### config.mk
export PLATFORM = asap7
export DESIGN_NAME = pipelined_chunk_adder_flat
export DESIGN_NICKNAME = d
export VERILOG_FILES = /design/src/rtl/pipelined_chunk_adder_pkg.sv /design/src/rtl/pipelined_chunk_adder_if.sv /design/src/rtl/pca_stage.sv /design/src/rtl/pipelined_chunk_adder.sv /design/src/flat_wrapper.sv
export SDC_FILE = /design/constraint.sdc
export NUM_CORES = 1
export LEC_CHECK = 0
export ABC_AREA = 1
export CORE_UTILIZATION = 34
export CORNER = TC
export DETAILED_ROUTE_END_ITERATION = 10
export DONT_BUFFER_PORTS = 1
export PLACE_DENSITY = 0.52
export SYNTH_ARGS = -nofsm -noshare
export SYNTH_HDL_FRONTEND = slang
export SYNTH_SLANG_ARGS = --single-unit
### constraint.sdc
# times in ps, capacitances in fF
create_clock -name clk -period 270 [get_ports clk]
set_clock_uncertainty 10 [all_clocks]
set_input_delay 13.5 -clock clk [delete_from_list [all_inputs] [get_ports clk]]
set_output_delay 13.5 -clock clk [all_outputs]
set_load 2 [all_outputs]
### src/rtl/pipelined_chunk_adder_pkg.sv
// pipelined_chunk_adder_pkg: shared sizing helpers and types for the chunked
// pipelined adder (pipelined_chunk_adder, pca_stage, pipelined_chunk_adder_if).
package pipelined_chunk_adder_pkg;

    localparam int DEF_WIDTH = 16;
    localparam int DEF_CHUNK = 4;

    // Pipeline depth: one stage per CHUNK-bit slice.
    function automatic int stages_f(input int width, input int chunk);
        return (chunk < 1) ? 1 : width / chunk;
    endfunction

    // Legal geometry: positive slice, at least one slice, whole slices only.
    function automatic bit params_ok_f(input int width, input int chunk);
        return (chunk >= 1) && (width >= chunk) && ((width % chunk) == 0);
    endfunction

    // Payload width entering stage idx (0-based): both operands' remaining
    // slices plus the result bits already produced.
    function automatic int payload_w_f(input int width, input int chunk, input int idx);
        return 2 * width - idx * chunk;
    endfunction

    // Logical view of one stage's state at the default geometry.
    typedef struct packed {
        logic                 valid;
        logic                 carry;
        logic [DEF_WIDTH-1:0] res;
        logic [DEF_WIDTH-1:0] a_rem;
        logic [DEF_WIDTH-1:0] b_rem;
    } pca_payload_t;

endpackage

### src/rtl/pipelined_chunk_adder_if.sv
// pipelined_chunk_adder_if: operand/result stream with valid/ready on both
// sides. sub_i exists only when PCA_SUB_EN is defined.
interface pipelined_chunk_adder_if
    import pipelined_chunk_adder_pkg::*;
#(
    parameter int WIDTH = DEF_WIDTH
);
    logic             valid_i;
    logic             ready_o;
    logic [WIDTH-1:0] data_1;
    logic [WIDTH-1:0] data_2;
    logic             carry_i;
`ifdef PCA_SUB_EN
    logic             sub_i;
`endif
    logic [WIDTH:0]   data_out;
    logic             valid_o;
    logic             ready_i;

`ifdef PCA_SUB_EN
    modport master (output valid_i, data_1, data_2, carry_i, sub_i, ready_i,
                    input  ready_o, data_out, valid_o);
    modport slave  (input  valid_i, data_1, data_2, carry_i, sub_i, ready_i,
                    output ready_o, data_out, valid_o);
`else
    modport master (output valid_i, data_1, data_2, carry_i, ready_i,
                    input  ready_o, data_out, valid_o);
    modport slave  (input  valid_i, data_1, data_2, carry_i, ready_i,
                    output ready_o, data_out, valid_o);
`endif

endinterface

### src/rtl/pca_stage.sv
// pca_stage: one pipeline stage. Adds the lowest remaining operand slice plus
// the incoming carry and registers {a_hi, b_hi, result-so-far} with its carry.
// Payload layout, LSB first: result bits, then B's remaining slices, then A's.
module pca_stage
    import pipelined_chunk_adder_pkg::*;
#(
    parameter int WIDTH = DEF_WIDTH,
    parameter int CHUNK = DEF_CHUNK,
    parameter int IDX   = 0,
    localparam int IN_W  = payload_w_f(WIDTH, CHUNK, IDX),
    localparam int OUT_W = payload_w_f(WIDTH, CHUNK, IDX + 1)
) (
    input  logic             clk,
    input  logic             rst_n,
    input  logic             en_down_i,
    input  logic             valid_up_i,
    input  logic             carry_up_i,
    input  logic [IN_W-1:0]  pl_up_i,
    output logic             en_o,
    output logic             valid_o,
    output logic             carry_o,
    output logic [OUT_W-1:0] pl_o
);
    localparam int RES_IN_W = IDX * CHUNK;            // result bits already formed
    localparam int REM_IN_W = WIDTH - IDX * CHUNK;    // slices left per operand, incl. this one
    localparam int HI_W     = REM_IN_W - CHUNK;       // slices left after this stage

    // Masks let the first stage (no result yet) and the last stage (no
    // operands left) share one expression without zero-width slices.
    localparam logic [IN_W-1:0] ONE       = IN_W'(1);
    localparam logic [IN_W-1:0] RES_MASK  = (ONE << RES_IN_W) - ONE;
    localparam logic [IN_W-1:0] HI_ONES   = (ONE << HI_W) - ONE;
    localparam logic [IN_W-1:0] B_HI_MASK = HI_ONES << (RES_IN_W + CHUNK);
    localparam logic [IN_W-1:0] A_HI_MASK = HI_ONES << (RES_IN_W + REM_IN_W);

    logic             valid_q;
    logic             carry_q;
    logic [OUT_W-1:0] pl_q;
    logic [OUT_W-1:0] pl_d;
    logic [CHUNK:0]   sum;

    // Slice adder and repacking of the payload for the next stage.
    // NOTE: every variable here is assigned on every pass, so no latch is inferred.
    always_comb begin
        sum  = {1'b0, pl_up_i[RES_IN_W + REM_IN_W +: CHUNK]}
             + {1'b0, pl_up_i[RES_IN_W +: CHUNK]}
             + {{CHUNK{1'b0}}, carry_up_i};
        // B's upper slices keep their position; A's shift down by one slice.
        pl_d = OUT_W'((pl_up_i & RES_MASK)
                    | (IN_W'(sum[CHUNK-1:0]) << RES_IN_W)
                    | (pl_up_i & B_HI_MASK)
                    | ((pl_up_i >> CHUNK) & A_HI_MASK));
    end

    // Stage registers advance only when the stage is empty or drains downstream.
    // NOTE: non-blocking assignments so all stages update from pre-edge values.
    always_ff @(posedge clk or negedge rst_n) begin
        if (!rst_n) begin
            valid_q <= 1'b0;
            carry_q <= 1'b0;
            pl_q    <= '0;
        end else if (en_o) begin
            valid_q <= valid_up_i;
            carry_q <= sum[CHUNK];
            pl_q    <= pl_d;
        end
    end

    // An empty stage always accepts, which collapses bubbles under a stall.
    assign en_o    = !valid_q || en_down_i;
    assign valid_o = valid_q;
    assign carry_o = carry_q;
    assign pl_o    = pl_q;

endmodule

### src/rtl/pipelined_chunk_adder.sv
// pipelined_chunk_adder: WIDTH-bit adder split into CHUNK-bit slices, one
// slice per stage, with valid/ready backpressure and bubble collapsing.
// Optional feature macro: PCA_SUB_EN adds sub_i (A - B, carry_i ignored).
module pipelined_chunk_adder
    import pipelined_chunk_adder_pkg::*;
#(
    parameter int WIDTH = DEF_WIDTH,
    parameter int CHUNK = DEF_CHUNK
) (
    input logic                    clk,
    input logic                    rst_n,
    pipelined_chunk_adder_if.slave bus
);
    localparam int STAGES = stages_f(WIDTH, CHUNK);

    if (!params_ok_f(WIDTH, CHUNK)) begin : g_param_err
        $error("pipelined_chunk_adder: WIDTH must be a positive multiple of CHUNK");
    end

    logic [WIDTH-1:0] b_eff;
    logic             cin;

    // Operand conditioning: subtraction is A + ~B + 1, folded in before stage 1.
    always_comb begin
`ifdef PCA_SUB_EN
        b_eff = bus.sub_i ? ~bus.data_2 : bus.data_2;
        cin   = bus.sub_i ? 1'b1 : bus.carry_i;
`else
        b_eff = bus.data_2;
        cin   = bus.carry_i;
`endif
    end

    for (genvar g = 0; g < STAGES; g++) begin : g_stage
        logic                                      en;
        logic                                      valid;
        logic                                      carry;
        logic [payload_w_f(WIDTH, CHUNK, g+1)-1:0] pl;
        logic                                      en_down;
        logic                                      valid_up;
        logic                                      carry_up;
        logic [payload_w_f(WIDTH, CHUNK, g)-1:0]   pl_up;

        if (g == 0) begin : g_src
            assign valid_up = bus.valid_i && en;
            assign carry_up = cin;
            assign pl_up    = {bus.data_1, b_eff};
        end else begin : g_src
            assign valid_up = g_stage[g-1].valid;
            assign carry_up = g_stage[g-1].carry;
            assign pl_up    = g_stage[g-1].pl;
        end

        if (g == STAGES - 1) begin : g_dst
            assign en_down = bus.ready_i;
        end else begin : g_dst
            assign en_down = g_stage[g+1].en;
        end

        pca_stage #(
            .WIDTH (WIDTH),
            .CHUNK (CHUNK),
            .IDX   (g)
        ) u_stage (
            .clk        (clk),
            .rst_n      (rst_n),
            .en_down_i  (en_down),
            .valid_up_i (valid_up),
            .carry_up_i (carry_up),
            .pl_up_i    (pl_up),
            .en_o       (en),
            .valid_o    (valid),
            .carry_o    (carry),
            .pl_o       (pl)
        );
    end

    // ready_o depends only on ready_i and the stage valid bits.
    assign bus.ready_o  = g_stage[0].en;
    assign bus.valid_o  = g_stage[STAGES-1].valid;
    assign bus.data_out = {g_stage[STAGES-1].carry, g_stage[STAGES-1].pl};

endmodule

### src/flat_wrapper.sv
// flat-port wrapper written by rule: the top's interface ports become plain ports
module pipelined_chunk_adder_flat import pipelined_chunk_adder_pkg::*;
#(
    parameter int WIDTH = DEF_WIDTH,
    parameter int CHUNK = DEF_CHUNK
)
  (clk, rst_n, bus_valid_i, bus_data_1, bus_data_2, bus_carry_i, bus_ready_i, bus_ready_o, bus_data_out, bus_valid_o);
  pipelined_chunk_adder_if #(.WIDTH(WIDTH)) bus_i ();
  input logic clk;
  input logic rst_n;
  input wire logic [$bits(bus_i.valid_i)-1:0] bus_valid_i;
  input wire logic [$bits(bus_i.data_1)-1:0] bus_data_1;
  input wire logic [$bits(bus_i.data_2)-1:0] bus_data_2;
  input wire logic [$bits(bus_i.carry_i)-1:0] bus_carry_i;
  input wire logic [$bits(bus_i.ready_i)-1:0] bus_ready_i;
  output wire logic [$bits(bus_i.ready_o)-1:0] bus_ready_o;
  output wire logic [$bits(bus_i.data_out)-1:0] bus_data_out;
  output wire logic [$bits(bus_i.valid_o)-1:0] bus_valid_o;
  assign bus_i.valid_i = bus_valid_i;
  assign bus_i.data_1 = bus_data_1;
  assign bus_i.data_2 = bus_data_2;
  assign bus_i.carry_i = bus_carry_i;
  assign bus_i.ready_i = bus_ready_i;
  assign bus_ready_o = bus_i.ready_o;
  assign bus_data_out = bus_i.data_out;
  assign bus_valid_o = bus_i.valid_o;
  pipelined_chunk_adder #(.WIDTH(WIDTH), .CHUNK(CHUNK)) u_core (.clk(clk), .rst_n(rst_n), .bus(bus_i));
endmodule
# After elaboration in Yosys (flattened, before gate mapping)
# Cells that the tools add are included.
[word_totals]
in_bits = 37
output_inout_bits = 19
word_cells = 38
register_bits = 96
[classes]
n_bitwise = 9
n_reduce_logical = 9
add_sub_neg = 8
[ops]
columns = ["op", "n"]
rows = [
  ["bitwise OR 12 x 16 -> 16 bit", 2],
  ["bitwise OR 16 x 28 -> 28 bit", 1],
  ["bitwise OR 16 x 24 -> 24 bit", 1],
  ["adder 4 x 4 -> 5 bit", 4],
  ["adder 5 x 1 -> 5 bit", 4],
  ["bitwise OR 16 x 20 -> 20 bit", 1],
  ["bitwise OR 4 x 16 -> 16 bit", 1],
  ["bitwise OR 8 x 16 -> 16 bit", 1],
  ["bitwise OR 8 x 12 -> 12 bit", 1],
  ["bitwise OR 4 x 8 -> 8 bit", 1],
  ["zero test 1 bit", 4],
  ["logical OR 1 bit", 4],
  ["logical AND 1 bit", 1],
]

# Longest topological paths before layout
# Gate-level depths: netlist of run 1.
[logic_depth]
ltp_word = 6
ltp_mapped = 8
ltp_nobuf = 8

# By module
# Synthesis of run 1 repeated with hierarchy kept, for this count alone.
[hier_totals]
cells_unflattened = 477
hier_area_um2 = 69.445
[by_module_without_submodules]
columns = ["mod", "seq_area_each_um2", "area_each_um2", "instances", "cells_per_inst"]
rows = [
  ["pca_stage at u_core.g_stage[0].u_stage", 11.372, 21.039, 1, 144],
  ["pca_stage at u_core.g_stage[1].u_stage", 9.856, 18.473, 1, 126],
  ["pca_stage at u_core.g_stage[2].u_stage", 8.340, 15.994, 1, 110],
  ["pca_stage at u_core.g_stage[3].u_stage", 6.823, 13.720, 1, 95],
  ["pipelined_chunk_adder", 0.000, 0.219, 1, 2],
]

# Worst setup path after synthesis of run 1
# Ideal clock, no wire load.
[synth_timing]
kind = "reg-to-reg"
from = "register u_core.g_stage[0].u_stage.pl_q[16]"
to = "register u_core.g_stage[1].u_stage.pl_q[6]"
n_path_buf = 0
setup_time_ps = 26.4
required_time_ps = 233.6
synth_period_minus_slack_ps = 259.1
path_slack_ps = 10.9
arrival_ps = 222.8
path_stages_with_launch = 9
path_cell_list = "DFFASRHQNx1 > INVx1 > FAx1 > INVx1 > FAx1 > INVx1 > NAND2x1 > NAND2x1 > OAI22x1"
[synth_between]
elab_chain_len = 5
[synth_rtl]
columns = ["item", "line_no", "rtl"]
rows = [
  ["start: declaration", "pca_stage.sv:38", "logic [OUT_W-1:0] pl_q;"],
  ["start signal: assignment", "pca_stage.sv:65", "pl_q <= pl_d;"],
  ["adder 4 x 4 -> 5 bit", "pca_stage.sv:46", "+ {1'b0, pl_up_i[RES_IN_W +: CHUNK]}"],
  ["adder 5 x 1 -> 5 bit", "pca_stage.sv:47", "+ {{CHUNK{1'b0}}, carry_up_i};"],
  ["bitwise OR 4 x 8 -> 8 bit", "pca_stage.sv:50", "| (IN_W'(sum[CHUNK-1:0]) << RES_IN_W)"],
  ["bitwise OR 8 x 16 -> 16 bit", "pca_stage.sv:51", "| (pl_up_i & B_HI_MASK)"],
  ["bitwise OR 16 x 24 -> 24 bit", "pca_stage.sv:52", "| ((pl_up_i >> CHUNK) & A_HI_MASK));"],
  ["end signal: assignment", "pca_stage.sv:65", ""],
  ["end: declaration", "pca_stage.sv:38", ""],
]
# Every way passes these cells.
# A chain may end at the register's enable or synchronous reset.

# Final worst setup path of run 1
[layout_timing]
from = "register u_core.g_stage[3].u_stage.valid_q"
to = "register u_core.g_stage[0].u_stage.pl_q[25]"
[layout_between]
elab_chain_len = 5
[layout_rtl]
columns = ["item", "line_no", "rtl"]
rows = [
  ["start: declaration", "pca_stage.sv:36", "logic valid_q;"],
  ["start signal: assignment", "pca_stage.sv:63", "valid_q <= valid_up_i;"],
  ["zero test 1 bit", "pca_stage.sv:70", "assign en_o = !valid_q || en_down_i;"],
  ["logical OR 1 bit (4 in a row)", "pca_stage.sv:70", ""],
]
# Every way passes these cells.

==> results.json, run 1 <==
{
  "status": "finished, final reports clean",
  "fillers": 983,
  "worstMarginPinSlew_ps": 192,
  "pwr-share-seq_pct": 45.7,
  "hpwl_um": 762,
  "synth_commonest_cells": "96 x DFFASRHQNx1, 80 x NOR2x1, 68 x AO21x1",
  "area_delta_synth_final_pct": 29.3,
  "crit_type": "reg -> reg",
  "relSlewSlack_pct": 39.9,
  "overflow": 0,
  "ff2ff_setup_slack_ps": 9,
  "wl_per_cell_um": 1.50,
  "syn_area_per_cell_sq_um": 0.153,
  "final_util_pct": 44.8,
  "netlist_top_cells_area": "DFFASRHQNx1 55%, NOR2x1 11%, AO21x1 8.9%, INVx1 4.3%, OAI21x1 3.3%",
  "async_reset_ff_share_pct": 100,
  "p_clk_share_pct": 19.4,
  "synth_area_sq_um": 66.5,
  "drv_slew": 0,
  "io_pins": 56,
  "cts_root_buf": "BUFx4",
  "fin_crit_ps": 261,
  "end_kind": "flop",
  "die_area_sq_um": 256,
  "fin_nets": 718,
  "drv_cap": 0,
  "crit_arrival_ps": 302,
  "cp-start-kind": "flop",
  "clkSinkCount": 96,
  "die_w_um": 16.0,
  "crit_fanout": 13,
  "via_per_inst": 5.47,
  "grt_usage_pct": 5.91,
  "grt_max_degree": 97,
  "ir_drop_uv": 3780,
  "dieHeight_um": 16.0,
  "period_share_pct": 96.8,
  "p_switching_w": 0.000437,
  "timing.hold.ws_ps": 3.96,
  "p_leak_nw": 52.6,
  "swShare_pct": 34.6,
  "dr.pass1.iters": 3,
  "port_buffers": 0,
  "critPathRequiredTime_ps": 311,
  "drc_errors": 0,
  "core_area_sq_um": 192,
  "ys_warn_count": 1,
  "clkTransAtPathRegs_ps": 28,
  "finalSetupViolations": 0,
  "fmax_mhz": 3830,
  "internal_power_w": 0.000826,
  "synth_most_common_cell": "DFFASRHQNx1",
  "rsz0062_at_grt": "false",
  "synth_cell_types": 27,
  "p_per_area_nw_per_um2": 14700,
  "vias": 4267,
  "insertion_delay_ps": 67,
  "postLayoutCellArea_sq_um": 86.0,
  "comb_power_share_pct": 34.9,
  "start_util_pct": 34.7,
  "ys_seq_area_share_pct": 54.7,
  "first_global_vias": 4190,
  "numCtsBuffers": 9,
  "synth_top_area_share_pct": 54.7,
  "hold_path.class": "in -> reg",
  "routed_wl_um": 1170,
  "n_antenna_cell": 0,
  "timing.setup.tns_ps": 0,
  "syn_inst": 434,
  "synth_ff_type": "DFFASRHQNx1",
  "place_inst": 627,
  "synth_seq_cells": 96,
  "hold_viol_final": 0,
  "place_area_sq_um": 73.7,
  "final_cells": 780,
  "cts_tree": "built",
  "cts-htree-levels": 3,
  "drtAntennaViolNets": 0,
  "drive_above_1_share_pct": 32.0,
  "cts.path.max_buffers": 2,
  "drtIter0Drc": 70,
  "grt_first_pass_wirelength_um": 1980,
  "routabilityCongestion": 0.520,
  "rows": 51,
  "synth_area_leader_cell": "DFFASRHQNx1"
}
## power by group through the flow
stage	clock, W	sequential (W)	combinational (W)
6_report	0.000245	0.000577	0.000441
5_1_grt	0.000264	0.000584	0.000469
4_1_cts	0.000250	0.000578	0.000441
3_5_place_dp	0	0.000590	0.000389
3_3_place_gp	0	0.000590	0.000385
2_1_floorplan	0	0.000581	0.000352
## repair_timing
action | in CTS | in global routing
hold endpoints to repair | 155 | 9
setup endpoints to repair | 1 | 3
cloned | 0 | 1
pin swaps | 1 | 2
hold buffers | 130 | 4
setup buffers | 1 | 1
## logic make-up (layout without fill, tap and decap cells)
logic type	after synthesis	in the layout	share of synthesized area [%]
fa+ha+maj	8	8	2.45
other cells	1	96	0.0657
compound gates	121	121	18.1
buf+inv	87	236	7.14
xor+xnor	13	13	3.13
simple gates	108	108	14.4
flops	96	96	54.7
## worst paths after layout
kind / start / end / depth (start not counted)
max: u_core.g_stage[3].u_stage.valid_o / u_core.g_stage[0].u_stage.pl_o[25] / 7
min: bus_data_1[7] / u_core.g_stage[0].u_stage.pl_o[19] / 5
max reg2reg: u_core.g_stage[3].u_stage.valid_o / u_core.g_stage[0].u_stage.pl_o[25] / 7
min reg2reg: u_core.g_stage[2].u_stage.pl_o[8] / u_core.g_stage[2].u_stage.pl_o[8] / 1
max in group asynchronous: rst_n / u_core.g_stage[0].u_stage.pl_o[26] / 5
min in group asynchronous: rst_n / u_core.g_stage[3].u_stage.pl_o[2] / 5
## cell usage in the layout (no fill, tap or decap), types with 2 or more instances in the layout
cell type | synthesis | final
AND3x1 | 8 | 7
XNOR2x2 | 5 | 5
OAI21x1 | 19 | 19
INVx5 | 0 | 2
AO21x1 | 68 | 68
OAI22x1 | 2 | 2
BUFx6f | 4 | 4
INVx1 | 66 | 66
DFFASRHQNx1 | 96 | 96
AOI21x1 | 8 | 8
BUFx4 | 0 | 9
NOR2x1 | 80 | 80
BUFx3 | 1 | 11
TIEHIx1 | 1 | 96
NAND2x1 | 9 | 9
OR2x2 | 2 | 2
BUFx2 | 14 | 135
OA21x2 | 2 | 2
BUFx8 | 0 | 3
AND2x2 | 6 | 6
FAx1 | 8 | 8
BUFx10 | 0 | 2
AO21x2 | 20 | 20
BUFx12f | 0 | 2
XOR2x2 | 8 | 8
## flip-flops by register name (all words and copies together) (netlist names)
name	flops
u_core.g_stage.u_stage.carry_o	4
u_core.g_stage.u_stage.pl_o	88
u_core.g_stage.u_stage.valid_o	4
## stage by stage
step	setup WS [ps]	power [W]
finish	8.67	0.00126
global route	1.10	0.00132
CTS	2.64	0.00127
detailed placement	10.9	0.000979
global placement	13.7	0.000975
floorplan	10.9	0.000933
## area by class of cell
type / count / area (sq um) / share of cell area [%]
inverter: 67 / 2.95 / 3.42
multi-input combinational: 250 / 25.5 / 29.6
tap: 102 / 2.97 / 3.46
clock buffer: 13 / 1.44 / 1.68
timing repair buffer: 153 / 12.3 / 14.3
sequential: 96 / 36.4 / 42.3
clock inverter: 3 / 0.292 / 0.339
tie: 96 / 4.20 / 4.88
## critical path: stages (launching register included)
cell and delay [ps]:
DFFASRHQNx1 72, NOR2x2 18, AND3x4 29, NAND2x2 19
BUFx6f 28, BUFx6f 27, AO21x2 23, BUFx2 17
## metal layers
layer / vias up / routed length (um) / GRT usage, %
M1: 1719 / - / -
M2: 2382 / 511 / 13.8
M3: 123 / 554 / 11.0
M4: 43 / 60 / 2.03
M5: 0 / 46 / 2.29
M6: 0 / 0 / 0
M7: - / 0 / 0
Note: power is estimated with default switching activity, not from simulation.
==> inputs of run 2 (changes only) <==
==> constraint.sdc (replaced) <==
# times in ps, capacitances in fF
create_clock -name clk -period 270 [get_ports clk]
set_clock_uncertainty 10 [all_clocks]
set_input_delay 54 -clock clk [delete_from_list [all_inputs] [get_ports clk]]
set_output_delay 54 -clock clk [all_outputs]
set_load 2 [all_outputs]
==> run 2 against run 1 <==
- the flow now finishes with violations (setup timing)
- via count shrank 7.0%
- fmax shrank 10%
- combinational power shrank 4.8%
- flip-flop and latch count is the same
- sequential power is essentially flat
- non-clock buffer count shrank 72
- die area is the same
- final cell count shrank 9.2%
- power shrank 0.90%
- worst setup slack lost 30 ps
- clock-buffer cell count is the same
- cell area shrank 5.5%
- critical endpoint is now bus_ready_o
- highest routed layer unchanged
==> results.json, run 2 (same netlist as run 1, synthesis figures left out) <==
{
  "status": "finished with violations",
  "violations": "setup timing",
  "fin_crit_ps": 291,
  "routed-wl-m4_um": 70,
  "timing.setup.tns_ps": -21.3,
  "end_kind": "primary output",
  "cts_root_buf": "BUFx4",
  "port_buffers": 0,
  "hpwl_um": 762,
  "ff2ff_setup_slack_ps": 4,
  "crit_arrival_ps": 227,
  "period_share_pct": 108,
  "clkSinkCount": 96,
  "grt_first_pass_wirelength_um": 1780,
  "clkTransAtPathRegs_ps": 28,
  "io_pins": 56,
  "cts-htree-levels": 3,
  "wl_m3_um": 501,
  "regToRegStartpoint": "u_core.g_stage[3].u_stage.valid_o",
  "area_delta_synth_final_pct": 22.2,
  "cts.path.max_buffers": 2,
  "core_area_sq_um": 192,
  "finalSetupViolations": 1,
  "rsz0062_at_grt": "true",
  "drv_slew": 0,
  "fin_ws_ps": -21.3,
  "rows": 51,
  "critPathRequiredTime_ps": 206,
  "die_area_sq_um": 256,
  "wl_per_cell_um": 1.55,
  "die_w_um": 16.0,
  "critPathLaunch": "u_core.g_stage[3].u_stage.valid_o",
  "grt_max_degree": 97,
  "n_antenna_cell": 0,
  "hold_viol_final": 0,
  "overflow": 0,
  "dr.pass1.iters": 3,
  "final_util_pct": 42.4,
  "relSlewSlack_pct": 43.4,
  "drv_cap": 0,
  "worstMarginPinSlew_ps": 181,
  "endpoint": "bus_ready_o",
  "hold_path.class": "in -> reg",
  "cp-start-kind": "flop",
  "crit_fanout": 7,
  "fmax_mhz": 3430,
  "final_cell_mix": "96 x DFFASRHQNx1, 96 x TIEHIx1, 79 x NOR2x1, 68 x AO21x1, 65 x INVx1",
  "drive_above_1_share_pct": 24.3,
  "drc_errors": 0,
  "via_per_inst": 5.60,
  "r2r-end": "u_core.g_stage[0].u_stage.pl_o[1]",
  "ir_drop_uv": 3470,
  "routabilityCongestion": 0.517,
  "p_leak_nw": 48.4,
  "numCtsBuffers": 9,
  "reg2reg_depth": 7,
  "largest_reg_flops": 88,
  "min_from": "bus_data_1[0]",
  "drtIter0Drc": 74,
  "start_util_pct": 34.7,
  "crit_type": "reg -> out",
  "vias": 3968,
  "dieHeight_um": 16.0,
  "drtAntennaViolNets": 0,
  "first_global_vias": 3781,
  "routed_wl_um": 1100,
  "grt_usage_pct": 5.34,
  "fin_nets": 646,
  "p_per_area_nw_per_um2": 15400,
  "cts_tree": "built",
  "insertion_delay_ps": 65,
  "wl_m2_um": 482
}
==> run 2: cell count changes in the layout (fill, tap and decap cells not counted), moves of 2 or more <==
cell and delta:
INVx3 +3, INVx5 -2, BUFx2 -77, BUFx4f +3
==> run 2: timing repair <==
action / 4_1_cts / 5_1_grt
setup endpoints to repair: 1 / 35
setup buffers: 3 / 2
endpoints found under the hold margin: 122 / 3
cloned: 0 / 2
pin swaps: 2 / 3
hold buffers: 56 / 2
==> run 2: where the power goes <==
| group | switching [W] | total (W) | internal (W) |
|---|---|---|---|
| logic | 0.000220 | 0.000420 | 0.000200 |
| clock network | 0.000140 | 0.000253 | 0.000113 |
| registers | 0.0000684 | 0.000579 | 0.000510 |
| total | 0.000429 | 0.00125 | 0.000823 |
==> run 2: worst min-delay path by stage <==
stage                                   endpoint  cells past startpoint  slack [ps]
2_1_floorplan  u_core.g_stage[0].u_stage.carry_o                      0          23
3_3_place_gp   u_core.g_stage[3].u_stage.pl_o[3]                      0          26
3_5_place_dp   u_core.g_stage[3].u_stage.pl_o[3]                      0          25
4_1_cts        u_core.g_stage[0].u_stage.pl_o[1]                      3         0.5
5_1_grt        u_core.g_stage[0].u_stage.pl_o[1]                      3         0.4
6_report       u_core.g_stage[0].u_stage.pl_o[0]                      3           2
==> run 2: final cells by class <==
class / instances / area [sq um]
inverters: 67 / 2.97
tie cells: 96 / 4.20
flip-flops and latches: 96 / 36.4
fillers: 978 / 111
well taps: 102 / 2.97
multi-input cells: 250 / 25.6
repair buffers: 81 / 7.33
clock inverters: 3 / 0.262
clock buffers: 13 / 1.57
==> run 2: per-stage QoR <==
stage	std cells	instance area, sq um	total power, W	hold WS, ps	setup slack [ps]
final	708	81.3	0.00125	1.65	-21.3
after CTS	703	80.4	0.00126	0.468	-26.7
after detailed placement	628	73.8	0.000979	25.2	4.72
after global placement	628	73.8	0.000976	25.7	7.85
after floorplan	529	70.7	0.000933	22.8	6.81
after global routing	708	81.3	0.00131	0.405	-34.4
==> run 2: layer usage <==
metal  global-route usage [%]  share of wire, %  vias up
M1                          -                 -     1575
M2                       12.9                44     2227
M3                       9.47                46      125
M4                       2.04               6.4       41
M5                       2.07               3.9        0
M6                          0                 0        0
M7                          0                 0        -
==> run 2: worst max-delay path: stages (launching register included) <==
cell and delay [ps]:
DFFASRHQNx1 74, NOR2x2 17, AND3x4 30, NAND2x2 12
BUFx6f 26
